`config.mk`:
```
export PLATFORM = ihp-sg13g2
export DESIGN_NAME = i2s_msb_transmitter
export DESIGN_NICKNAME = d
export VERILOG_FILES = /design/src/rtl/i2s_pkg.sv /design/src/rtl/i2s_clk_phase_gen.sv /design/src/rtl/i2s_msb_transmitter.sv
export SDC_FILE = /design/constraint.sdc
export NUM_CORES = 1
export LEC_CHECK = 0
export BUFFER_PORTS_ARGS = -buffer_cell sg13g2_buf_2
export CORE_UTILIZATION = 50
export DETAILED_ROUTE_END_ITERATION = 7
export PLACE_DENSITY = 0.83
export SYNTH_ARGS = -nofsm -noshare
export SYNTH_HDL_FRONTEND = slang
export SYNTH_HIERARCHICAL = 1
export SYNTH_SLANG_ARGS = --single-unit
```
`constraint.sdc`:
```
create_clock -name clk_x4_i -period 4.1 [get_ports clk_x4_i]
set_clock_uncertainty 0.05 [all_clocks]
set_input_delay 0.205 -clock clk_x4_i [delete_from_list [all_inputs] [get_ports clk_x4_i]]
set_output_delay 0.205 -clock clk_x4_i [all_outputs]
set_load 0.005 [all_outputs]
```
`src/rtl/i2s_pkg.sv`:
```
// Shared I2S constants and types.
//   Frame geometry (256-bit frames, 128 bits per LRCLK half), the transmitter
//   state type, and the phase numbering inside one 4-cycle bit period.
//   The receiver imports the same package so both sides agree on layout.
package i2s_pkg;

  localparam int FRAME_BITS      = 256;
  localparam int HALF_FRAME_BITS = 128;
  localparam int BIT_IDX_W       = 8;

  localparam logic [BIT_IDX_W-1:0] LAST_BIT   = BIT_IDX_W'(FRAME_BITS - 1);
  localparam logic [BIT_IDX_W-1:0] PENULT_BIT = BIT_IDX_W'(FRAME_BITS - 2);
  localparam logic [BIT_IDX_W-1:0] HALF_BIT   = BIT_IDX_W'(HALF_FRAME_BITS);

  typedef enum logic {
    IDLE = 1'b0,
    RUN  = 1'b1
  } tx_state_t;

  // Phase of the 4x clock inside one BCLK period.
  localparam logic [1:0] PH_FETCH   = 2'd0;
  localparam logic [1:0] PH_CAPTURE = 2'd1;
  localparam logic [1:0] PH_SHIFT   = 2'd3;

endpackage

```
`src/rtl/i2s_clk_phase_gen.sv`:
```
// Bit-period phase generator.
//   Owns the 2-bit phase counter that splits each BCLK period into four
//   clk cycles, drives the registered BCLK, and decodes the strobes the
//   transmitter uses to fetch, capture and shift.
// Ports:
//   clk        4x BCLK system clock
//   rst_n      asynchronous active-low reset
//   clear      synchronous hold: counter parked at PH_FETCH, BCLK low
//   bclk       registered bit clock, high for phases 2 and 3
//   fetch_next the next cycle is PH_FETCH (lets the caller register read_en)
//   capture    current phase is PH_CAPTURE (RAM data valid this cycle)
//   shift      current phase is PH_SHIFT (next edge is the BCLK falling edge)
module i2s_clk_phase_gen
  import i2s_pkg::*;
(
  input  logic clk,
  input  logic rst_n,
  input  logic clear,
  output logic bclk,
  output logic fetch_next,
  output logic capture,
  output logic shift
);

  logic [1:0] phase_reg;
  logic [1:0] phase_next;
  logic       bclk_reg;

  always_comb begin
    phase_next = clear ? PH_FETCH : phase_reg + 2'd1;
  end

  // BCLK is derived from the next phase so it changes on the same edge as
  // the counter: phases 2/3 have the MSB set.
  always_ff @(posedge clk or negedge rst_n) begin
    if (!rst_n) begin
      phase_reg <= PH_FETCH;
      bclk_reg  <= 1'b0;
    end else begin
      phase_reg <= phase_next;
      bclk_reg  <= phase_next[1];
    end
  end

  assign bclk       = bclk_reg;
  assign fetch_next = (phase_next == PH_FETCH);
  assign capture    = !clear && (phase_reg == PH_CAPTURE);
  assign shift      = !clear && (phase_reg == PH_SHIFT);

endmodule

```
`src/rtl/i2s_msb_transmitter.sv`:
```
// MSB-justified I2S/TDM transmitter.
//   Drains 256-bit frames from a circular bit-addressed RAM (address =
//   {frame, bit}) and serialises them with BCLK = clk/4. It follows the
//   writer's newest complete frame; when it has caught up it plays a muted
//   frame instead and pulses underrun_o.
// Ports:
//   clk_x4_i / rst_n_i       clock (4x BCLK) and async active-low reset
//   enable_i                 playback request (level)
//   frames_valid_i           writer has completed at least one frame
//   last_good_frame_idx_i    newest fully written frame slot
//   ram_read_addr_o/_en_o    RAM bit read port (1-cycle latency)
//   ram_read_data_i          RAM read data
//   i2s_bclk_o/_lrclk_o/_data_o  serial output
//   i2s_running_o            high while playing
//   underrun_o               one-cycle pulse when a muted frame is scheduled
module i2s_msb_transmitter
  import i2s_pkg::*;
#(
  parameter int CIRC_BUF_BITS = 3
) (
  input  logic                       clk_x4_i,
  input  logic                       rst_n_i,
  input  logic                       enable_i,
  input  logic                       frames_valid_i,
  input  logic [CIRC_BUF_BITS-1:0]   last_good_frame_idx_i,
  output logic [CIRC_BUF_BITS+7:0]   ram_read_addr_o,
  output logic                       ram_read_en_o,
  input  logic                       ram_read_data_i,
  output logic                       i2s_bclk_o,
  output logic                       i2s_lrclk_o,
  output logic                       i2s_data_o,
  output logic                       i2s_running_o,
  output logic                       underrun_o
);

  tx_state_t                  state_reg, state_next;
  logic [CIRC_BUF_BITS-1:0]   read_frame_reg, read_frame_next;
  logic                       mute_reg, mute_next;
  logic [BIT_IDX_W-1:0]       out_bit_reg, out_bit_next;
  logic                       hold_reg, hold_next;
  logic                       data_reg, data_next;
  logic                       lrclk_reg, lrclk_next;
  logic [CIRC_BUF_BITS+7:0]   addr_reg, addr_next;
  logic                       read_en_reg, read_en_next;
  logic                       running_reg, running_next;
  logic                       underrun_reg, underrun_next;
  logic [BIT_IDX_W-1:0]       fetch_bit;

  logic phase_clear;
  logic fetch_next;
  logic capture;
  logic shift;

  assign phase_clear = (state_reg == IDLE);

  i2s_clk_phase_gen u_phase (
    .clk        (clk_x4_i),
    .rst_n      (rst_n_i),
    .clear      (phase_clear),
    .bclk       (i2s_bclk_o),
    .fetch_next (fetch_next),
    .capture    (capture),
    .shift      (shift)
  );

  always_comb begin
    state_next      = state_reg;
    read_frame_next = read_frame_reg;
    mute_next       = mute_reg;
    out_bit_next    = out_bit_reg;
    hold_next       = hold_reg;
    data_next       = data_reg;
    lrclk_next      = lrclk_reg;
    addr_next       = addr_reg;
    read_en_next    = 1'b0;
    underrun_next   = 1'b0;
    fetch_bit       = '0;

    case (state_reg)
      IDLE: begin
        hold_next  = 1'b0;
        data_next  = 1'b0;
        lrclk_next = 1'b0;
        if (enable_i && frames_valid_i) begin
          state_next      = RUN;
          read_frame_next = last_good_frame_idx_i;
          mute_next       = 1'b0;
          // Dummy bit 255 first, so the first fetch lands on bit 0 and
          // bit 0 reaches the pin together with the LRCLK rising edge.
          out_bit_next    = LAST_BIT;
        end
      end

      RUN: begin
        if (capture) begin
          hold_next = mute_reg ? 1'b0 : ram_read_data_i;
        end
        if (shift) begin
          out_bit_next = out_bit_reg + 8'd1;
          data_next    = hold_reg;
          lrclk_next   = (out_bit_next < HALF_BIT);
          // Frame decision when bit 255 starts: the coming fetch is bit 0
          // of the next frame.
          if (out_bit_reg == PENULT_BIT) begin
            if (read_frame_reg != last_good_frame_idx_i) begin
              read_frame_next = read_frame_reg + CIRC_BUF_BITS'(1);
              mute_next       = 1'b0;
            end else begin
              mute_next       = 1'b1;
              underrun_next   = 1'b1;
            end
          end
          // Stop only on a frame boundary, after bit 255 has been shown.
          if (out_bit_reg == LAST_BIT && !enable_i) begin
            state_next      = IDLE;
            read_frame_next = '0;
            mute_next       = 1'b0;
            out_bit_next    = '0;
            hold_next       = 1'b0;
            data_next       = 1'b0;
            lrclk_next      = 1'b0;
          end
        end
      end
    endcase

    // read_en/addr are registered, so they are prepared on the edge that
    // enters PH_FETCH; the fetched bit is the one after the bit being shown.
    if (state_next == RUN && fetch_next) begin
      read_en_next = !mute_next;
      fetch_bit    = out_bit_next + 8'd1;
      addr_next    = {read_frame_next, fetch_bit};
    end else if (state_next == IDLE) begin
      addr_next = '0;
    end

    running_next = (state_next == RUN);
  end

  always_ff @(posedge clk_x4_i or negedge rst_n_i) begin
    if (!rst_n_i) begin
      state_reg      <= IDLE;
      read_frame_reg <= '0;
      mute_reg       <= 1'b0;
      out_bit_reg    <= '0;
      hold_reg       <= 1'b0;
      data_reg       <= 1'b0;
      lrclk_reg      <= 1'b0;
      addr_reg       <= '0;
      read_en_reg    <= 1'b0;
      running_reg    <= 1'b0;
      underrun_reg   <= 1'b0;
    end else begin
      state_reg      <= state_next;
      read_frame_reg <= read_frame_next;
      mute_reg       <= mute_next;
      out_bit_reg    <= out_bit_next;
      hold_reg       <= hold_next;
      data_reg       <= data_next;
      lrclk_reg      <= lrclk_next;
      addr_reg       <= addr_next;
      read_en_reg    <= read_en_next;
      running_reg    <= running_next;
      underrun_reg   <= underrun_next;
    end
  end

  assign ram_read_addr_o = addr_reg;
  assign ram_read_en_o   = read_en_reg;
  assign i2s_data_o      = data_reg;
  assign i2s_lrclk_o     = lrclk_reg;
  assign i2s_running_o   = running_reg;
  assign underrun_o      = underrun_reg;

endmodule

```
`ihp-sg13g2_excerpts/config.mk`:
```
# From ihp-sg13g2/config.mk (excerpt)
# The design's config.mk overrides what is set with ?=.
export DONT_USE_CELLS += \
sg13g2_lgcp_1 \
sg13g2_sighold \
sg13g2_slgcp_1 \
sg13g2_dfrbp_2
export MIN_ROUTING_LAYER    ?= Metal2
export MAX_ROUTING_LAYER    ?= Metal5
```
`ihp-sg13g2_excerpts/tech.lef`:
```
# From ihp-sg13g2/lef/sg13g2_tech.lef (excerpt)
LAYER Metal2
  TYPE ROUTING ;
  DIRECTION VERTICAL ;
  PITCH 0.48 ;
  WIDTH 0.20 ;
END Metal2
LAYER Metal3
  TYPE ROUTING ;
  DIRECTION HORIZONTAL ;
  PITCH 0.42 ;
  WIDTH 0.20 ;
END Metal3
LAYER Metal4
  TYPE ROUTING ;
  DIRECTION VERTICAL ;
  PITCH 0.48 ;
  WIDTH 0.20 ;
END Metal4
LAYER Metal5
  TYPE ROUTING ;
  DIRECTION HORIZONTAL ;
  PITCH 0.42 ;
  WIDTH 0.20 ;
END Metal5
# From ihp-sg13g2/lef/sg13g2_stdcell.lef (excerpt)
SITE CoreSite
  CLASS CORE ;
  SIZE 0.48 BY 3.78 ;
END CoreSite
```
`ihp-sg13g2_excerpts/setRC.tcl`:
```
# From ihp-sg13g2/setRC.tcl (excerpt)
# Resistance in kohm and capacitance in pF, per um of wire. Final timing uses extracted values instead.
set_layer_rc -layer Metal2 -resistance 2.53519E-03 -capacitance 1.69121E-04
set_layer_rc -layer Metal3 -resistance 1.54329E-03 -capacitance 1.82832E-04
set_layer_rc -layer Metal4 -resistance 6.31424E-04 -capacitance 1.66454E-04
set_layer_rc -layer Metal5 -resistance 6.84051E-04 -capacitance 8.57431E-05
set_wire_rc -signal -resistance 2.07259E-03 -capacitance 1.73072E-04
set_wire_rc -clock -resistance 2.48603E-03 -capacitance 1.44812E-04
```
`ihp-sg13g2_excerpts/cells.lib`:
```
/* Excerpt of the cell library that the flow read, with its values unchanged. It holds, for a
   selection of cell families, the type with the most total area after synthesis of run 1. It also
   covers part of the worst setup path after synthesis of run 1. Delay tables are given for some
   arcs of that path, cut to the rows and columns near its slews and loads. Everything else is left
   out. */
/* ihp-sg13g2/lib/sg13g2_stdcell_typ_1p20V_25C.lib */
library (sg13g2_stdcell_typ_1p20V_25C) {
  delay_model : table_lookup;
  capacitive_load_unit (1,pf);
  leakage_power_unit : "1pW";
  time_unit : "1ns";
  voltage_unit : "1V";
  nom_temperature : 25;
  nom_voltage : 1.2;
  operating_conditions (sg13g2_stdcell_typ_1p20V_25C) {
    process : 1;
    temperature : 25;
    voltage : 1.2;
  }
  lu_table_template (TIMING_DELAY_7x7ds1) {
    variable_1 : input_net_transition;
    variable_2 : total_output_net_capacitance;
  }
  cell (sg13g2_a21oi_1) {
    area : 9.072;
    cell_leakage_power : 114.477;
    pin (Y) {
      direction : "output";
      function : "!((A1*A2)+B1)";
    }
    pin (A1) {
      direction : "input";
      capacitance : 0.00301392;
    }
    pin (A2) {
      direction : "input";
      capacitance : 0.00304949;
    }
    pin (B1) {
      direction : "input";
      capacitance : 0.00287829;
    }
  }
  cell (sg13g2_and2_1) {
    area : 9.072;
    pin (X) {
      direction : "output";
      function : "(A*B)";
      timing () {
        related_pin : "B";
        timing_sense : positive_unate;
        timing_type : combinational;
        cell_rise (TIMING_DELAY_7x7ds1) {
          index_1 ("0.0966, 0.174, 0.3294, 0.6408");
          index_2 ("0.001, 0.0234, 0.039");
          values ( \
            "0.101782, 0.171414, 0.21506", \
            "0.12286, 0.19369, 0.237393", \
            "0.153264, 0.226618, 0.270243", \
            "0.194895, 0.275986, 0.319144" \
          );
        }
      }
    }
    pin (A) {
      direction : "input";
      capacitance : 0.00254256;
    }
    pin (B) {
      direction : "input";
      capacitance : 0.00253612;
    }
  }
  cell (sg13g2_dfrbpq_1) {
    area : 48.9888;
    cell_leakage_power : 510.516;
    pin (Q) {
      direction : "output";
      function : "IQ";
      timing () {
        related_pin : "CLK";
        timing_sense : non_unate;
        timing_type : rising_edge;
        cell_rise (TIMING_DELAY_7x7ds1) {
          index_1 ("0.0186, 0.0966");
          index_2 ("0.001, 0.0234");
          values ( \
            "0.156312, 0.221556", \
            "0.193883, 0.259702" \
          );
        }
      }
    }
    pin (CLK) {
      direction : "input";
      capacitance : 0.00276968;
    }
    pin (D) {
      direction : "input";
      capacitance : 0.00141962;
    }
    pin (RESET_B) {
      direction : "input";
      capacitance : 0.00508666;
    }
    ff (IQ,IQN) {
      clear : "RESET_B'";
      clocked_on : "CLK";
      next_state : "D";
    }
  }
  cell (sg13g2_inv_1) {
    area : 5.4432;
    pin (Y) {
      direction : "output";
      function : "!(A)";
      timing () {
        related_pin : "A";
        timing_sense : negative_unate;
        timing_type : combinational;
        cell_fall (TIMING_DELAY_7x7ds1) {
          index_1 ("0.0186, 0.0966");
          index_2 ("0.0234, 0.039");
          values ( \
            "0.0721482, 0.106608", \
            "0.11785, 0.155482" \
          );
        }
      }
    }
    pin (A) {
      direction : "input";
      capacitance : 0.00286745;
    }
  }
  cell (sg13g2_nand2_1) {
    area : 7.2576;
    pin (Y) {
      direction : "output";
      function : "!(A*B)";
      timing () {
        related_pin : "B";
        timing_sense : negative_unate;
        timing_type : combinational;
        cell_fall (TIMING_DELAY_7x7ds1) {
          index_1 ("0.0186, 0.0966");
          index_2 ("0.001, 0.0234");
          values ( \
            "0.0350609, 0.128175", \
            "0.0596944, 0.16506" \
          );
        }
      }
    }
    pin (A) {
      direction : "input";
      capacitance : 0.00288593;
    }
    pin (B) {
      direction : "input";
      capacitance : 0.00297812;
    }
  }
  cell (sg13g2_nor2_1) {
    area : 7.2576;
    cell_leakage_power : 82.9235;
    pin (Y) {
      direction : "output";
      function : "!(A+B)";
    }
    pin (A) {
      direction : "input";
      capacitance : 0.00304068;
    }
    pin (B) {
      direction : "input";
      capacitance : 0.00291906;
    }
  }
  cell (sg13g2_nor3_1) {
    area : 9.072;
    pin (Y) {
      direction : "output";
      function : "!(A+B+C)";
      timing () {
        related_pin : "B";
        timing_sense : negative_unate;
        timing_type : combinational;
        cell_rise (TIMING_DELAY_7x7ds1) {
          index_1 ("0.0966, 0.174");
          index_2 ("0.001, 0.0234");
          values ( \
            "0.0964829, 0.298894", \
            "0.112423, 0.325133" \
          );
        }
      }
    }
    pin (A) {
      direction : "input";
      capacitance : 0.00301098;
    }
    pin (B) {
      direction : "input";
      capacitance : 0.00302226;
    }
    pin (C) {
      direction : "input";
      capacitance : 0.00289876;
    }
  }
  cell (sg13g2_o21ai_1) {
    area : 9.072;
    cell_leakage_power : 126.64;
    pin (Y) {
      direction : "output";
      function : "!((A1+A2)*B1)";
    }
    pin (A1) {
      direction : "input";
      capacitance : 0.00337155;
    }
    pin (A2) {
      direction : "input";
      capacitance : 0.0033406;
    }
    pin (B1) {
      direction : "input";
      capacitance : 0.00320963;
    }
  }
}
```
# Use of the excerpt's cells after synthesis of run 1
# synth_cell_usage
cell_type,count,area_um2
dfrbpq_1,31,1518.7
o21ai_1,20,181.4
a21oi_1,16,145.2
nor2_1,19,137.9
nand2_1,15,108.9
and2_1,9,81.6
nor3_1,9,81.6
inv_1,14,76.2
types not in the excerpt (20),77,887.1
all cells,210,3218.6

# Cell delays on the worst setup path before layout of run 1
# OpenSTA, ideal clock, no wires.
# synth_launch
path_type,register -> register
launch_clock_arrival_ns,0.0000
# synth_path_arcs
cell_type,pins,edge_in_out,input_slew_ns,output_load_pF,cell_delay_ns
dfrbpq_1,CLK -> Q,rise -> rise,0.0000,0.0077,0.1667
buf_2,A -> X,rise -> rise,0.0427,0.0195,0.0961
inv_1,A -> Y,rise -> fall,0.0517,0.0321,0.1115
nor3_1,B -> Y,fall -> rise,0.1058,0.0141,0.2172
and2_1,B -> X,rise -> rise,0.2150,0.0027,0.1362
buf_2,A -> X,rise -> rise,0.0302,0.0316,0.1086
nand2_1,B -> Y,rise -> fall,0.0747,0.0136,0.1099
nor4_1,C -> Y,fall -> rise,0.1025,0.0059,0.1821
nor3_1,C -> Y,rise -> fall,0.1658,0.0031,0.0670
nor2_1,A -> Y,fall -> rise,0.0571,0.0014,0.0561
# synth_capture
arrival_time_ns,1.2515
required_time_ns,3.9286
path_slack_ns,2.6771

==> flow_metrics.env, run 1 <==
export IMPL_gp_congestion=0.467
export IMPL_grt_pass1_wl_um=9590
export IMPL_hold_class="in2reg"
export IMPL_clockPowerShare=0.127
export IMPL_die_w_um=115
export IMPL_final_nets=256
export IMPL_layout_common_cells="dfrbpq_1, buf_2, o21ai_1, nor2_1, a21oi_1"
export IMPL_ctsHoldBuffers=0
export IMPL_critical_path_class="reg2reg"
export IMPL_clkLatencyLatePin_ns=0.22
export IMPL_status="completed"
export IMPL_synth_cell_type_count=28
export IMPL_largest_reg_flops=11
export IMPL_yosysWarnings=4
export IMPL_crit_top_cell="a21oi_1"
export IMPL_max_cap_violations=0
export IMPL_initial_core_util=0.534
export IMPL_track_usage=0.0646
export IMPL_syn_to_final_growth_pct=10.8
export IMPL_irDropWorstVdd_mv=2.71
export IMPL_combinationalPowerShare=0.332
export IMPL_end_kind="flop"
export IMPL_numPortBuffers=24
export IMPL_start_kind="flop"
export IMPL_critPathSlowestCell="nor3_1"
export IMPL_tightestPinTransition_ns=0.383
export IMPL_stdcell_count=247
export IMPL_fmax_ghz=0.586
export IMPL_pin_count=25
export IMPL_cp_slowest_stage_delay_ns=0.26
export IMPL_finalSetupViolations=0
export IMPL_p_sw_frac=0.291
export IMPL_slew_violations=0
export IMPL_p_leak_nw=171
export IMPL_drt_iter0_drc=97
export IMPL_taps=0
export IMPL_pre_cts_slack_ns=2.45
export IMPL_grt_pass1_vias=1643
export IMPL_arrival_ns=1.75
export IMPL_synth_top_area_frac=0.472
export IMPL_seq_area_frac_synth=0.472
export IMPL_numCtsBuffers=9
export IMPL_final_util=0.592
export IMPL_grt_max_degree=9
export IMPL_cts_setup_buffers=0
export IMPL_vias_per_cell=6.53
export IMPL_slew_headroom=0.847
export IMPL_rsz0062_at_grt="false"
export IMPL_whs_ns=0.120
export IMPL_fillCellCount=334
export IMPL_synth_nets=218
export IMPL_synth_area_top_cells="dfrbpq_1, o21ai_1, a21oi_1, nor2_1, nand2_1"
export IMPL_rows=20
export IMPL_setup_tns_ns=0
export IMPL_cts_tree="built"
export IMPL_cellPowerDensity_nw_per_um2=326
export IMPL_finalCritPeriodShare=0.416
export IMPL_postLayoutSetupSlackWorst_ns=2.39
export IMPL_overflow=0
export IMPL_crit_chain="inv_1 > nor3_1 > and2_1 > buf_1 > nand2_1 > nor2_1 > a21oi_1 > a21oi_1"
export IMPL_syn_area_per_cell_um2=15.3
export IMPL_ctsHtreeMaxLevel=3
export IMPL_synth_cells=210
export IMPL_vias=1613
export IMPL_cts_max_path_buffers=2
export IMPL_post_drt_wl_per_cell_um=23.5
export IMPL_core_um2=6020
export IMPL_postCtsResizedCells=0
export IMPL_cp_max_fo=8
export IMPL_ctsRootBufferMaster="buf_4"
export IMPL_place_inst=237
export IMPL_antenna_found_initial=0
export IMPL_hold_violations=0
export IMPL_hpwl_um=4480
export IMPL_drive_above_1_share=0.138
export IMPL_seq_power_share=0.541
export IMPL_power_switching_mw=0.338
export IMPL_die_area_um2=13300
export IMPL_antenna_cells=0
export IMPL_critical_path_required_ns=4.14
export IMPL_final_common_cell="dfrbpq_1"
export IMPL_die_h_um=115
export IMPL_synth_largest_area_cell="dfrbpq_1"
export IMPL_drc=0
export IMPL_drv_fanout=0
export IMPL_wirelength_um=5800
export IMPL_clkSlewWorstSetupHoldPaths_ns=0.04
export IMPL_crit_family="simple AND/OR/NAND/NOR gates"
export IMPL_finalCriticalPeriod_ns=1.71
export IMPL_drt_pass1_iter_count=4
export IMPL_numClockSinks=31
export IMPL_antenna_left=0
export IMPL_syn_area_um2=3220
export IMPL_synth_ff_latch_count=31
export IMPL_critPathBufInv=2
export IMPL_internal_power_mw=0.824
==> metal layers <==
layer / vias to the layer above / global-route usage / routed length, µm
Metal4: 0 / 0 / 244
Metal5: - / 0 / 0
Metal3: 41 / 0.111 / 2750
Metal2: 738 / 0.152 / 2810
Metal1: 834 / - / -
==> final timing paths <==
path	startpoint	endpoint	slack, ns	depth (start not counted)
min in group asynchronous	rst_n_i	ram_read_addr_o[9]	0.13	1
worst min register to register	ram_read_addr_o[3]	ram_read_addr_o[3]	0.25	2
worst max register to register	i2s_running_o	out_bit_reg[5]	2.39	8
worst max-delay path	i2s_running_o	out_bit_reg[5]	2.39	8
max in group asynchronous	rst_n_i	ram_read_addr_o[1]	3.35	3
worst min-delay path	ram_read_data_i	hold_reg	0.12	3
==> cell type report <==
cell class	instances	area, µm²	area share
clock buffers	9	131	0.0366
clock inverters	1	5.44	0.00153
inverters	14	76.2	0.0214
multi-input cells	154	1520	0.425
flip-flops and latches	31	1520	0.426
repair buffers	38	319	0.0895
==> through the flow <==
step	instance area, µm²	total power [mW]
2_1_floorplan	3220	0.894
3_3_place_gp	3430	1.01
3_5_place_dp	3430	1.02
4_1_cts	3570	1.17
5_1_grt	3570	1.24
6_report	3570	1.16
==> cells by family after synthesis <==
kind of cell / synth area share
flip-flops: 0.472
XOR/XNOR: 0.0316
AND/OR/NAND/NOR: 0.276
multiplexers: 0.0113
buffers and inverters: 0.0569
AO/OA/AOI/OAI: 0.152
==> cells in the mapped netlist <==
cell type / n
dfrbpq_1: 31
o21ai_1: 20
nor2_1: 19
a21oi_1: 16
nand2_1: 15
inv_1: 14
nand3_1: 11
and2_1: 9
nor3_1: 9
a21o_1: 6
buf_2: 6
nand4_1: 5
nor2b_1: 5
nor4_1: 5
a22oi_1: 4
and3_1: 4
buf_1: 4
nand2b_1: 4
nand3b_1: 4
xor2_1: 4
a221oi_1: 3
and4_1: 3
xnor2_1: 3
mux2_1: 2
buf_8: 1
nor3_2: 1
or3_1: 1
or4_1: 1
==> tightest hold or removal path, cell delays in order <==
cell and delay, ns:
buf_2 0.06, nand3b_1 0.04, a21oi_1 0.05
==> power groups by stage <==
stage	Sequential (mW)	Clock (mW)	Combinational, mW
floorplan	0.620	0	0.274
global placement	0.632	0	0.375
detailed placement	0.634	0	0.382
CTS	0.630	0.152	0.385
global route	0.641	0.166	0.432
finish	0.629	0.147	0.386
(Power assumes the default switching activity.)
==> run 2: changes to the inputs <==
Clock period 4.1 ns to 1.7 ns, I/O delays scaled along.
==> run 2 against run 1 <==
Hold slack lost 0.086 ns. Worst setup slack lost 2.2 ns. Combinational power up 140%. Largest power group unchanged.
==> flow_metrics.env, run 2 (synthesis gave the netlist of run 1 again) <==
export IMPL_status="completed"
export IMPL_setup_tns_ns=0
export IMPL_grt_max_degree=9
export IMPL_cts_max_path_buffers=2
export IMPL_rr_startpoint="i2s_running_o"
export IMPL_antenna_found_initial=0
export IMPL_core_um2=6020
export IMPL_post_dp_cell_area_um2=3450
export IMPL_antenna_left=0
export IMPL_dr_wl_metal4_um=155
export IMPL_cts_tree="built"
export IMPL_fillCellCount=342
export IMPL_syn_to_final_growth_pct=11.8
export IMPL_die_w_um=115
export IMPL_ctsRootBufferMaster="buf_4"
export IMPL_numPortBuffers=24
export IMPL_die_area_um2=13300
export IMPL_ctsHtreeMaxLevel=3
export IMPL_numCtsBuffers=9
export IMPL_rows=20
export IMPL_finalCriticalPeriod_ns=1.52
export IMPL_crit_top_cell="nor3_1"
export IMPL_overflow=0
export IMPL_place_inst=239
export IMPL_final_common_cell="dfrbpq_1"
export IMPL_hold_class="in2reg"
export IMPL_critical_path_class="reg2reg"
export IMPL_end_kind="flop"
export IMPL_cp_max_fo=8
export IMPL_initial_core_util=0.534
export IMPL_die_h_um=115
export IMPL_tightestPinTransition_ns=0.345
export IMPL_final_nets=259
export IMPL_hpwl_um=4540
export IMPL_drive_above_1_share=0.140
export IMPL_pin_count=25
export IMPL_rsz0062_at_grt="false"
export IMPL_grt_pass1_vias=1619
export IMPL_slew_violations=0
export IMPL_wirelength_um=5870
export IMPL_antenna_cells=0
export IMPL_arrival_ns=1.57
export IMPL_irDropWorstVdd_mv=8.00
export IMPL_track_usage=0.0640
export IMPL_drt_pass1_iter_count=4
export IMPL_slew_headroom=0.862
export IMPL_postCtsResizedCells=0
export IMPL_gp_congestion=0.464
export IMPL_crit_chain="inv_1 > nor3_1 > buf_1 > and2_1 > nand2_1 > nor4_1 > nor3_1 > nor2_1"
export IMPL_cts_setup_buffers=0
export IMPL_finalSetupViolations=0
export IMPL_r2r_end="out_bit_reg[6]"
export IMPL_critPathSlowestCell="dfrbpq_1"
export IMPL_p_leak_nw=167
export IMPL_start_kind="flop"
export IMPL_cellPowerDensity_nw_per_um2=786
export IMPL_numClockSinks=31
export IMPL_clkLatencyLatePin_ns=0.22
export IMPL_metal2_length_um=2960
export IMPL_taps=0
export IMPL_fmax_ghz=0.657
export IMPL_final_area_um2=3600
export IMPL_ff_latch_area_um2=1520
export IMPL_startpoint="i2s_running_o"
export IMPL_vias_per_cell=6.63
export IMPL_cp_endpoint="out_bit_reg[6]"
export IMPL_drt_iter0_drc=139
export IMPL_reg2regPathDepth=8
export IMPL_vias=1658
export IMPL_rrSetupSlack_ns=0.18
export IMPL_dr_wl_metal3_um=2760
export IMPL_post_drt_wl_per_cell_um=23.5
export IMPL_drc=0
export IMPL_grt_pass1_wl_um=9640
export IMPL_cp_slowest_stage_delay_ns=0.25
export IMPL_finalCritPeriodShare=0.895
export IMPL_clkSlewWorstSetupHoldPaths_ns=0.04
export IMPL_max_cap_violations=0
export IMPL_layout_common_cells="dfrbpq_1, buf_2, o21ai_1, nor2_1, a21oi_1"
export IMPL_multiInputGateArea_um2=1520
export IMPL_largest_reg_flops=11
export IMPL_stdcell_count=250
export IMPL_drv_fanout=0
export IMPL_hold_violations=0
export IMPL_critical_path_required_ns=1.75
[run 2: cell type report]
type	count	share of cell area
clock buffer	9	0.0363
clock inverter	1	0.00151
inverter	14	0.0212
multi-input combinational	154	0.421
sequential	31	0.422
timing repair buffer	41	0.0978
[run 2: critical path: cells and delay by family, from the launching register on]
family	cells	cell delay [ns]
and+or+nand+nor	6	0.87
DFF	1	0.25
buffers and inverters	2	0.23
[run 2: how the worst min path moves through the flow]
stage | startpoint | endpoint | slack (ns) | depth (start not counted)
2_1_floorplan | rst_n_i | hold_reg | 0.13 | 0
3_3_place_gp | ram_read_data_i | hold_reg | 0.22 | 3
3_5_place_dp | ram_read_data_i | hold_reg | 0.22 | 3
4_1_cts | last_good_frame_idx_i[2] | read_frame_reg[2] | 0.03 | 3
5_1_grt | last_good_frame_idx_i[2] | read_frame_reg[2] | 0.03 | 3
6_report | last_good_frame_idx_i[2] | read_frame_reg[2] | 0.03 | 3
[run 2: metrics by stage]
step / utilization / total power [mW] / setup slack, ns / hold WS [ns]
after floorplan: - / 2.16 / 0.277 / 0.132
after global routing: 0.598 / 3.01 / 0.0372 / 0.0269
final: 0.598 / 2.83 / 0.179 / 0.0340
after CTS: 0.598 / 2.83 / 0.211 / 0.0310
after global placement: 0.572 / 2.44 / 0.315 / 0.223
after detailed placement: 0.572 / 2.47 / 0.240 / 0.225
[run 2: where the power goes]
part	internal, mW	switching [mW]	total (mW)
Clock	0.195	0.167	0.362
Sequential	1.38	0.154	1.53
Combinational	0.423	0.513	0.936
Total	2.00	0.834	2.83
[run 2: timing repair]
action / 4_1_cts / 5_1_grt
endpoints found under the setup margin: 0 / 0
endpoints found under the hold margin: 1 / 0
hold buffers: 1 / 0
[run 2: per-layer routing]
| metal | track usage | vias to the layer above | share of wire |
|---|---|---|---|
| Metal5 | 0 | - | 0 |
| Metal4 | 0 | 0 | 0.026 |
| Metal2 | 0.155 | 784 | 0.50 |
| Metal3 | 0.107 | 35 | 0.47 |
| Metal1 | - | 839 | - |
==> run 3: changes to the inputs <==
==> constraint.sdc (replaced) <==
create_clock -name clk_x4_i -period 1.7 [get_ports clk_x4_i]
set_clock_uncertainty 0.05 [all_clocks]
set_input_delay 0.34 -clock clk_x4_i [delete_from_list [all_inputs] [get_ports clk_x4_i]]
set_output_delay 0.34 -clock clk_x4_i [all_outputs]
set_load 0.005 [all_outputs]
==> run 3 against run 2 <==
Flip-flop and latch count is the same. First-iteration DRC count shrank 23%. Worst setup slack gained 0.016 ns. Hold slack gained 0.21 ns. Clock power shrank 2%. Die area is the same. Combinational power shrank 1%. Wire length shrank 3.2%. Sequential share of layout area shrank 0.064 points. Clock-buffer cell count is the same. Register-to-register slack gained 0.02 ns. Total power shrank 0.90%. Largest cell class unchanged. Highest routed layer unchanged.
==> flow_metrics.env, run 3 (synthesis gave the netlist of run 1 again) <==
export IMPL_status="completed"
export IMPL_postCtsResizedCells=0
export IMPL_final_util=0.598
export IMPL_gp_congestion=0.471
export IMPL_numClockSinks=31
export IMPL_finalSetupViolations=0
export IMPL_grt_max_degree=9
export IMPL_grt_pass1_vias=1633
export IMPL_critical_path_required_ns=1.73
export IMPL_rows=20
export IMPL_final_nets=261
export IMPL_rsz0062_at_grt="false"
export IMPL_clkSlewWorstSetupHoldPaths_ns=0.03
export IMPL_seq_power_share=0.544
export IMPL_multiInputGateArea_um2=1520
export IMPL_clockPowerShare=0.126
export IMPL_finalCriticalPeriod_ns=1.51
export IMPL_postLayoutSetupSlackWorst_ns=0.195
export IMPL_largest_reg_flops=11
export IMPL_initial_core_util=0.534
export IMPL_syn_to_final_growth_pct=12.0
export IMPL_grt_pass1_wl_um=9580
export IMPL_ctsRootBufferMaster="buf_4"
export IMPL_drive_above_1_share=0.139
export IMPL_setup_tns_ns=0
export IMPL_stdcell_count=252
export IMPL_overflow=0
export IMPL_ctsHoldBuffers=0
export IMPL_whs_ns=0.245
export IMPL_ff_latch_area_um2=1520
export IMPL_tightestPinTransition_ns=0.332
export IMPL_cp_max_fo=8
export IMPL_cts_tree="built"
export IMPL_irDropWorstVdd_mv=8.34
export IMPL_slew_violations=0
export IMPL_cellPowerDensity_nw_per_um2=778
export IMPL_internal_power_mw=2.00
export IMPL_taps=0
export IMPL_ctsHtreeMaxLevel=3
export IMPL_hold_class="reg2reg"
export IMPL_critical_path_class="reg2reg"
export IMPL_hold_violations=0
export IMPL_final_area_um2=3610
export IMPL_pin_count=25
export IMPL_wirelength_um=5680
export IMPL_die_w_um=115
export IMPL_antenna_found_initial=0
export IMPL_end_kind="flop"
export IMPL_power_mw=2.80
export IMPL_antenna_cells=0
export IMPL_antenna_left=0
export IMPL_post_drt_wl_per_cell_um=22.6
export IMPL_die_area_um2=13300
export IMPL_drt_pass1_iter_count=5
export IMPL_vias_per_cell=6.37
export IMPL_power_switching_mw=0.809
export IMPL_fmax_ghz=0.664
export IMPL_final_common_cell="dfrbpq_1"
export IMPL_start_kind="flop"
export IMPL_track_usage=0.0624
export IMPL_hpwl_um=4590
export IMPL_reg2regPathDepth=9
export IMPL_die_h_um=115
export IMPL_core_um2=6020
export IMPL_drt_iter0_drc=107
export IMPL_drc=0
export IMPL_pre_cts_slack_ns=0.239
export IMPL_numPortBuffers=24
export IMPL_finalCritPeriodShare=0.885
export IMPL_place_inst=242
export IMPL_slew_headroom=0.868
export IMPL_numCtsBuffers=9
export IMPL_arrival_ns=1.54
export IMPL_fillCellCount=330
export IMPL_drv_fanout=0
export IMPL_p_leak_nw=167
export IMPL_hold_depth=2
export IMPL_combinationalPowerShare=0.330
export IMPL_max_cap_violations=0
export IMPL_layout_common_cells="dfrbpq_1, buf_2, o21ai_1, nor2_1, buf_1"
export IMPL_p_sw_frac=0.289
export IMPL_cts_max_path_buffers=2
export IMPL_vias=1605
export IMPL_post_dp_cell_area_um2=3470
export IMPL_clkLatencyLatePin_ns=0.22
export IMPL_cts_setup_buffers=0
run 3: power groups by stage:
stage / combinational, mW / sequential (mW) / clock, mW
6_report: 0.925 / 1.53 / 0.354
5_1_grt: 1.05 / 1.56 / 0.395
4_1_cts: 0.926 / 1.53 / 0.364
3_5_place_dp: 0.919 / 1.54 / 0
3_3_place_gp: 0.907 / 1.54 / 0
2_1_floorplan: 0.661 / 1.49 / 0
run 3: final timing paths:
kind                                          from                  to  slack, ns
worst max-delay path                 i2s_running_o  ram_read_addr_o[7]       0.19
worst min-delay path            ram_read_addr_o[2]  ram_read_addr_o[2]       0.25
worst max register to register       i2s_running_o  ram_read_addr_o[7]       0.19
worst min register to register  ram_read_addr_o[2]  ram_read_addr_o[2]       0.25
max in group asynchronous                  rst_n_i  ram_read_addr_o[2]       0.86
min in group asynchronous                  rst_n_i   read_frame_reg[1]       0.28
run 3: worst max-delay path: stages (launching register included):
cell and delay, ns:
dfrbpq_1 0.18, inv_1 0.09, nor3_1 0.25, buf_1 0.15, and2_1 0.12, buf_1 0.17, nand2_1 0.09, o21ai_1 0.09
a21oi_1 0.09, a21oi_1 0.10
run 3: area by class of cell:
| class | count | share of cell area |
|---|---|---|
| Sequential cell | 31 | 0.421 |
| Timing Repair Buffer | 43 | 0.0991 |
| Inverter | 14 | 0.0211 |
| Clock buffer | 9 | 0.0362 |
| Multi-Input combinational cell | 154 | 0.421 |
| Clock inverter | 1 | 0.00151 |
run 3: routing by layer:
layer / global-route usage / vias up / wire length, µm
Metal1: - / 849 / -
Metal3: 0.104 / 29 / 2700
Metal2: 0.151 / 727 / 2850
Metal5: 0 / - / 0
Metal4: 0 / 0 / 126
